**src/rtl/calc_pkg.sv**
```systemverilog
// Shared types and constants for the four-port calculator.
// Bit 31 of every data bus here is the externally numbered bit 0 (the MSB).
package calc_pkg;

  localparam int DATA_W    = 32;
  localparam int CMD_W     = 4;
  localparam int RESP_W    = 2;
  localparam int SHAMT_W   = 5;
  localparam int NUM_PORTS = 4;

  typedef logic [DATA_W-1:0] data_t;

  typedef enum logic [CMD_W-1:0] {
    CMD_NOP = 4'd0,
    CMD_ADD = 4'd1,
    CMD_SUB = 4'd2,
    CMD_SHL = 4'd5,
    CMD_SHR = 4'd6
  } cmd_e;

  typedef enum logic [RESP_W-1:0] {
    RESP_NONE = 2'd0,
    RESP_OK   = 2'd1,
    RESP_OVF  = 2'd2,
    RESP_INV  = 2'd3
  } resp_e;

  typedef enum logic {
    ST_IDLE = 1'b0,
    ST_OP2  = 1'b1
  } state_e;

endpackage

```
**src/rtl/calc_if.sv**
```systemverilog
// Requester/response bundle for the four calculator ports.
interface calc_if;
  import calc_pkg::*;

  logic [CMD_W-1:0]  req1_cmd_in, req2_cmd_in, req3_cmd_in, req4_cmd_in;
  data_t             req1_data_in, req2_data_in, req3_data_in, req4_data_in;
  logic [RESP_W-1:0] out_resp1, out_resp2, out_resp3, out_resp4;
  data_t             out_data1, out_data2, out_data3, out_data4;

  modport master (
    output req1_cmd_in, req2_cmd_in, req3_cmd_in, req4_cmd_in,
    output req1_data_in, req2_data_in, req3_data_in, req4_data_in,
    input  out_resp1, out_resp2, out_resp3, out_resp4,
    input  out_data1, out_data2, out_data3, out_data4
  );

  modport slave (
    input  req1_cmd_in, req2_cmd_in, req3_cmd_in, req4_cmd_in,
    input  req1_data_in, req2_data_in, req3_data_in, req4_data_in,
    output out_resp1, out_resp2, out_resp3, out_resp4,
    output out_data1, out_data2, out_data3, out_data4
  );
endinterface

```
**src/rtl/calc_alu.sv**
```systemverilog
// Combinational unsigned ALU for one calculator port.
module calc_alu
  import calc_pkg::*;
(
  input  logic [CMD_W-1:0]  cmd,
  input  data_t             op1,
  input  data_t             op2,
  output logic [RESP_W-1:0] resp,
  output data_t             data
);

  logic [DATA_W:0] sum;
  assign sum = {1'b0, op1} + {1'b0, op2};

  always_comb begin
    resp = RESP_INV;
    data = '0;
    case (cmd)
      CMD_NOP: resp = RESP_NONE;
      CMD_ADD: begin
        if (sum[DATA_W]) begin
          resp = RESP_OVF;
        end else begin
          resp = RESP_OK;
          data = sum[DATA_W-1:0];
        end
      end
      CMD_SUB: begin
        if (op2 > op1) begin
          resp = RESP_OVF;
        end else begin
          resp = RESP_OK;
          data = op1 - op2;
        end
      end
      CMD_SHL: begin
        resp = RESP_OK;
        data = op1 << op2[SHAMT_W-1:0];
      end
      CMD_SHR: begin
        resp = RESP_OK;
        data = op1 >> op2[SHAMT_W-1:0];
      end
      default: ;
    endcase
  end

endmodule

```
**src/rtl/calc_modport.sv**
```systemverilog
// Four independent two-cycle calculator ports (cmd+op1, then op2 -> response).
// Define CALC_SCAN_EN to chain the four op1 registers into a 128-bit scan path.
module calc_modport
  import calc_pkg::*;
(
  input  logic  c_clk,
  input  logic  reset,
  input  logic  a_clk,
  input  logic  b_clk,
  input  logic  scan_in,
  output logic  scan_out,
  calc_if.slave bus
);

  logic [NUM_PORTS-1:0][CMD_W-1:0]  req_cmd;
  logic [NUM_PORTS-1:0][DATA_W-1:0] req_data;

  state_e                           state_q [NUM_PORTS];
  state_e                           state_d [NUM_PORTS];
  logic [NUM_PORTS-1:0][CMD_W-1:0]  cmd_q, cmd_d;
  logic [NUM_PORTS-1:0][DATA_W-1:0] op1_q, op1_d;
  logic [NUM_PORTS-1:0][RESP_W-1:0] out_resp_q, out_resp_d, alu_resp;
  logic [NUM_PORTS-1:0][DATA_W-1:0] out_data_q, out_data_d, alu_data;
  logic                             scan_out_q, scan_out_d;

  assign req_cmd  = {bus.req4_cmd_in,  bus.req3_cmd_in,  bus.req2_cmd_in,  bus.req1_cmd_in};
  assign req_data = {bus.req4_data_in, bus.req3_data_in, bus.req2_data_in, bus.req1_data_in};

  assign bus.out_resp1 = out_resp_q[0];
  assign bus.out_resp2 = out_resp_q[1];
  assign bus.out_resp3 = out_resp_q[2];
  assign bus.out_resp4 = out_resp_q[3];
  assign bus.out_data1 = out_data_q[0];
  assign bus.out_data2 = out_data_q[1];
  assign bus.out_data3 = out_data_q[2];
  assign bus.out_data4 = out_data_q[3];
  assign scan_out      = scan_out_q;

  // op2 is taken straight off the bus during the OP2 cycle.
  for (genvar p = 0; p < NUM_PORTS; p++) begin : g_alu
    calc_alu u_alu (
      .cmd  (cmd_q[p]),
      .op1  (op1_q[p]),
      .op2  (req_data[p]),
      .resp (alu_resp[p]),
      .data (alu_data[p])
    );
  end

`ifndef CALC_SCAN_EN
  logic unused_scan;
  assign unused_scan = a_clk ^ scan_in;
`endif

  always_comb begin
    logic scan_si;
    logic scan_next;
    scan_si    = scan_in;
    scan_next  = scan_in;
    scan_out_d = 1'b0;
    for (int p = 0; p < NUM_PORTS; p++) begin
      state_d[p]    = state_q[p];
      cmd_d[p]      = cmd_q[p];
      op1_d[p]      = op1_q[p];
      out_resp_d[p] = RESP_NONE;
      out_data_d[p] = '0;
      if (b_clk) begin
        out_resp_d[p] = out_resp_q[p];
        out_data_d[p] = out_data_q[p];
      end else begin
        case (state_q[p])
          ST_IDLE: begin
            if (req_cmd[p] != CMD_NOP) begin
              state_d[p] = ST_OP2;
              cmd_d[p]   = req_cmd[p];
              op1_d[p]   = req_data[p];
            end
          end
          ST_OP2: begin
            out_resp_d[p] = alu_resp[p];
            out_data_d[p] = alu_data[p];
            state_d[p]    = ST_IDLE;
          end
          default: state_d[p] = ST_IDLE;
        endcase
      end
`ifdef CALC_SCAN_EN
      // Serial data enters each register at its MSB and leaves at its LSB.
      scan_si   = scan_next;
      scan_next = op1_q[p][0];
      if (a_clk) op1_d[p] = {scan_si, op1_q[p][DATA_W-1:1]};
`endif
    end
`ifdef CALC_SCAN_EN
    scan_out_d = a_clk ? scan_next : scan_out_q;
`endif
  end

  always_ff @(posedge c_clk or posedge reset) begin
    if (reset) begin
      for (int p = 0; p < NUM_PORTS; p++) state_q[p] <= ST_IDLE;
      cmd_q      <= '0;
      op1_q      <= '0;
      out_resp_q <= '0;
      out_data_q <= '0;
      scan_out_q <= 1'b0;
    end else begin
      for (int p = 0; p < NUM_PORTS; p++) state_q[p] <= state_d[p];
      cmd_q      <= cmd_d;
      op1_q      <= op1_d;
      out_resp_q <= out_resp_d;
      out_data_q <= out_data_d;
      scan_out_q <= scan_out_d;
    end
  end

endmodule

```
**src/flat_wrapper.sv**
```systemverilog
// flat-port wrapper written by rule: the top's interface ports become plain ports
module calc_modport_flat import calc_pkg::*;
  (c_clk, reset, a_clk, b_clk, scan_in, scan_out, bus_req1_cmd_in, bus_req2_cmd_in, bus_req3_cmd_in, bus_req4_cmd_in, bus_req1_data_in, bus_req2_data_in, bus_req3_data_in, bus_req4_data_in, bus_out_resp1, bus_out_resp2, bus_out_resp3, bus_out_resp4, bus_out_data1, bus_out_data2, bus_out_data3, bus_out_data4);
  calc_if bus_i ();
  input  logic c_clk;
  input  logic reset;
  input  logic a_clk;
  input  logic b_clk;
  input  logic scan_in;
  output logic scan_out;
  input wire logic [$bits(bus_i.req1_cmd_in)-1:0] bus_req1_cmd_in;
  input wire logic [$bits(bus_i.req2_cmd_in)-1:0] bus_req2_cmd_in;
  input wire logic [$bits(bus_i.req3_cmd_in)-1:0] bus_req3_cmd_in;
  input wire logic [$bits(bus_i.req4_cmd_in)-1:0] bus_req4_cmd_in;
  input wire logic [$bits(bus_i.req1_data_in)-1:0] bus_req1_data_in;
  input wire logic [$bits(bus_i.req2_data_in)-1:0] bus_req2_data_in;
  input wire logic [$bits(bus_i.req3_data_in)-1:0] bus_req3_data_in;
  input wire logic [$bits(bus_i.req4_data_in)-1:0] bus_req4_data_in;
  output wire logic [$bits(bus_i.out_resp1)-1:0] bus_out_resp1;
  output wire logic [$bits(bus_i.out_resp2)-1:0] bus_out_resp2;
  output wire logic [$bits(bus_i.out_resp3)-1:0] bus_out_resp3;
  output wire logic [$bits(bus_i.out_resp4)-1:0] bus_out_resp4;
  output wire logic [$bits(bus_i.out_data1)-1:0] bus_out_data1;
  output wire logic [$bits(bus_i.out_data2)-1:0] bus_out_data2;
  output wire logic [$bits(bus_i.out_data3)-1:0] bus_out_data3;
  output wire logic [$bits(bus_i.out_data4)-1:0] bus_out_data4;
  assign bus_i.req1_cmd_in = bus_req1_cmd_in;
  assign bus_i.req2_cmd_in = bus_req2_cmd_in;
  assign bus_i.req3_cmd_in = bus_req3_cmd_in;
  assign bus_i.req4_cmd_in = bus_req4_cmd_in;
  assign bus_i.req1_data_in = bus_req1_data_in;
  assign bus_i.req2_data_in = bus_req2_data_in;
  assign bus_i.req3_data_in = bus_req3_data_in;
  assign bus_i.req4_data_in = bus_req4_data_in;
  assign bus_out_resp1 = bus_i.out_resp1;
  assign bus_out_resp2 = bus_i.out_resp2;
  assign bus_out_resp3 = bus_i.out_resp3;
  assign bus_out_resp4 = bus_i.out_resp4;
  assign bus_out_data1 = bus_i.out_data1;
  assign bus_out_data2 = bus_i.out_data2;
  assign bus_out_data3 = bus_i.out_data3;
  assign bus_out_data4 = bus_i.out_data4;
  calc_modport u_core (.c_clk(c_clk), .reset(reset), .a_clk(a_clk), .b_clk(b_clk), .scan_in(scan_in), .scan_out(scan_out), .bus(bus_i));
endmodule
```
**config.mk**
```make
export PLATFORM = ihp-sg13g2
export DESIGN_NAME = calc_modport_flat
export DESIGN_NICKNAME = d
export VERILOG_FILES = /design/src/rtl/calc_pkg.sv /design/src/rtl/calc_if.sv /design/src/rtl/calc_alu.sv /design/src/rtl/calc_modport.sv /design/src/flat_wrapper.sv
export SDC_FILE = /design/constraint.sdc
export NUM_CORES = 2
export LEC_CHECK = 0
export BUFFER_PORTS_ARGS = -buffer_cell sg13g2_buf_2
export CAP_MARGIN = 20
export CORE_ASPECT_RATIO = 0.75
export CORE_MARGIN = 20
export CORE_UTILIZATION = 58
export CTS_BUF_LIST = sg13g2_buf_4 sg13g2_buf_8 sg13g2_buf_16
export DETAILED_ROUTE_END_ITERATION = 10
export PLACE_DENSITY_LB_ADDON = 0.1
export REMOVE_ABC_BUFFERS = 1
export SLEW_MARGIN = 20
export SYNTH_ARGS = -nofsm -noshare
export SYNTH_HDL_FRONTEND = slang
export SYNTH_HIERARCHICAL = 1
export SYNTH_SLANG_ARGS = --single-unit
```
**constraint.sdc**
```tcl
create_clock -name c_clk -period 5.65 [get_ports c_clk]
set_input_delay 0.565 -clock c_clk [delete_from_list [all_inputs] [get_ports c_clk]]
set_output_delay 0.565 -clock c_clk [all_outputs]
set_load 0.03 [all_outputs]
```
==> results.toml <==
[global_routing]
grt_usage = 0.158
grt_overflow = 0
grt_pass1_wl_um = 292000
grt_max_degree = 9
grt_pass1_vias = 42800
grt_antenna_before_repair = 0

[timing]
max_slew.worst_pin.slew_ns = 0.701
fin_crit_ns = 3.92
finalWorstSetupSlack_ns = 1.73
relSlewSlack = 0.720
max_freq_mhz = 255
slew_violations = 0
hold_viol_final = 0
rsz0062_at_grt = "false"
finalSetupViolations = 0
finalCritPeriodShare = 0.693
tns_ns = 0
finClkSkew_ns = 0.00843
fanout_violations = 0

[placement]
portBuffers = 282
dp_hpwl_um = 160000
gp_congestion = 0.571
dp_slack_ns = 1.52

[floorplan]
std_cell_rows = 79
num_tap_cells = 0
start_util = 0.590
boundaryPins = 286
dieHeight_um = 344
core_area_um2 = 121000
die_x_um = 445
dieArea_um2 = 153000

[power_and_ir_drop]
total_power_mw = 10.6
vdd_ir_drop_max_v = 0.00233
power.leakage_nw = 3220
power_density_nw_per_um2 = 142

[min_path]
hold_start = "u_core/bus.out_data1[30]"
hold_end = "u_core/bus.out_data1[30]"
hold_path_depth = 2
hold_class = "reg2reg"

[setup_path]
cp_cell_sequence = "buf_2 -> buf_1 -> xor2_1 -> nand2_1 -> nor2_1 -> a221oi_1 -> buf_1 -> o21ai_1 -> nor2b_2 -> a221oi_1 -> nor3_2 -> nor2_2 -> buf_1 -> buf_1 -> buf_1 -> buf_1 -> a221oi_1 -> o21ai_1 -> a22oi_1 -> inv_1"
crit_buf_inv = 8
required_ns = 5.83
timing.rr.start = "u_core/op1_q[4]"
regToRegEndpoint = "u_core/bus.out_data1[15]"
rrSetupSlack_ns = 1.86
endpoint_kind = "register"
crit_path_max_incr_delay_ns = 0.38
arrival_ns = 4.09
reg2regPathDepth = 19
start_kind = "input pin"
path_common_cell = "buf_1"
cp_slowest_cell = "nor3_2"
worst_path_dominant_cell_family = "buffers and inverters"
worst-path-stages = 20
path_class = "in2reg"
cp_max_fo = 8

[clock_tree]
postCtsHoldBufs = 0
cts.repair.resized = 0
postCtsSetupBuffers = 0
root_buffer = "buf_16"
cts_tree = "built"
clock_sinks = 284
clk_latency_ns = 0.30
path_clk_slew_ns = 0.02
numCtsBuffers = 45
clockBufferDepth = 3
htreeDepth = 3

[yosys]
synth.distinct_cells = 41
synth_comb_area_leader = "simple AND/OR/NAND/NOR gates"
synth_seq_cells = 284
muxShareOfSynthArea = 0.163
synth_top_flop_cell = "dfrbpq_1"
seq_area_frac_synth = 0.195
yosys.area_share.simple = 0.258
synthesis.area_um2 = 71300
synth_compound_area_frac = 0.240
synth-xor-area-share = 0.0309
postSynthAreaPerCell_um2 = 12.4
syn_inst = 5771
ys_warn_count = 8

[cells_and_area]
multi_input_area_um2 = 49400
nNetsFinal = 6260
final_cell_mix = "583 x buf_1, 557 x nor2_1, 545 x mux2_1"
num-fill-cells = 6831
final_common_cell = "buf_1"
seq_area_um2 = 13900
area_delta_synth_final_pct = 4.84
antennaDiodeCount = 0
drive_above_1_share = 0.0638

[routing]
dr.pass1.iters = 5
drc = 0
avgViaCountPerCell = 7.19
first_iter_violations = 3614
ant_nets = 0
wl_um = 194000
vias = 44000
avgRoutedWirePerCell_um = 31.7

[run]
drv_cap = 0

[outcome]
status = "complete, no violations"
==> worst max path at each step <==
stage,startpoint,to,slack [ns]
floorplan,reset,u_core/bus.out_data1[0],0.08
global placement,bus_req1_data_in[5],u_core/bus.out_data1[12],1.59
detailed placement,bus_req1_data_in[5],u_core/bus.out_data1[15],1.52
CTS,bus_req1_data_in[5],u_core/bus.out_data1[15],1.88
global route,bus_req1_data_in[5],u_core/bus.out_data1[15],1.55
finish,bus_req1_data_in[5],u_core/bus.out_data1[15],1.73
==> worst min-delay path: cells and delay by family, from the launching register on <==
family	cells	cell delay, ns
AO/OA/AOI/OAI	1	0.04
AND/OR/NAND/NOR	1	0.04
flip-flops	1	0.17
==> kinds of logic (layout without fill, tap and decap cells) <==
group                  count (synthesis)  in the layout
AO/OA/AOI/OAI                       1614           1614
other                                  1              1
AND/OR/NAND/NOR                     2108           2108
multiplexers                         590            590
flip-flops                           284            284
XOR/XNOR                             152            152
buffers and inverters               1022           1365
==> layer usage <==
layer | track usage | wire length (um) | up-vias
Metal1 | - | - | 21300
Metal2 | 0.345 | 85800 | 20600
Metal3 | 0.282 | 94100 | 2015
Metal4 | 0.00647 | 12400 | 109
Metal5 | 0.00235 | 1490 | -
==> power by group <==
part	switching [mW]	internal, mW	total (mW)
clock	0.682	1.26	1.95
combinational	3.16	2.01	5.17
sequential	0.281	3.25	3.53
total	4.12	6.52	10.6
==> synth_stat cells (16+ instances only) <==
library cell | instances | share of area
nor4_1 | 40 | 0.0061
a221oi_1 | 259 | 0.053
or2_1 | 81 | 0.010
dfrbpq_1 | 284 | 0.20
or4_1 | 16 | 0.0033
mux2_1 | 545 | 0.14
or3_1 | 34 | 0.0061
o21ai_1 | 476 | 0.061
xnor2_1 | 78 | 0.016
and3_1 | 58 | 0.010
buf_4 | 43 | 0.0088
nand2_1 | 365 | 0.037
nor3_1 | 150 | 0.019
a21o_1 | 121 | 0.022
buf_2 | 106 | 0.013
a21oi_1 | 410 | 0.052
buf_1 | 376 | 0.038
nor2b_1 | 206 | 0.026
buf_8 | 42 | 0.014
nand3_1 | 162 | 0.021
nand3b_1 | 26 | 0.0046
nand2b_1 | 170 | 0.022
and2_1 | 143 | 0.018
nor2_1 | 557 | 0.057
inv_1 | 443 | 0.034
nand4_1 | 49 | 0.0075
xor2_1 | 74 | 0.015
a22oi_1 | 344 | 0.052
mux4_1 | 45 | 0.024
==> layout make-up <==
cell class / count / share of cell area
Clock buffer: 49 / 0.0297
Clock inverter: 1 / 0.000146
Inverter: 449 / 0.0328
Multi-Input combinational cell: 4464 / 0.660
Sequential cell: 284 / 0.186
Tie cell: 1 / 0.0000971
Timing Repair Buffer: 866 / 0.0909
==> flip-flops by register name, indices dropped and copies added, names as in the netlist <==
name and flops:
u_core/bus.out_data1 32, u_core/bus.out_resp4 2, u_core/state_q 4, u_core/bus.out_resp2 2, u_core/bus.out_resp1 2, u_core/op1_q 128, u_core/cmd_q 16, u_core/bus.out_data2 32
u_core/bus.out_resp3 2, u_core/bus.out_data4 32, u_core/bus.out_data3 32
==> through the flow <==
step                area [um^2]   util  hold WS [ns]  cells
floorplan                 65700      -         0.296   5198
global placement          72500  0.600         0.280   6064
detailed placement        72500  0.600         0.283   6064
CTS                       74800  0.619         0.289   6114
global route              74800  0.619         0.308   6114
finish                    74800  0.619         0.291   6114
Note: power is estimated with default switching activity, not from simulation.
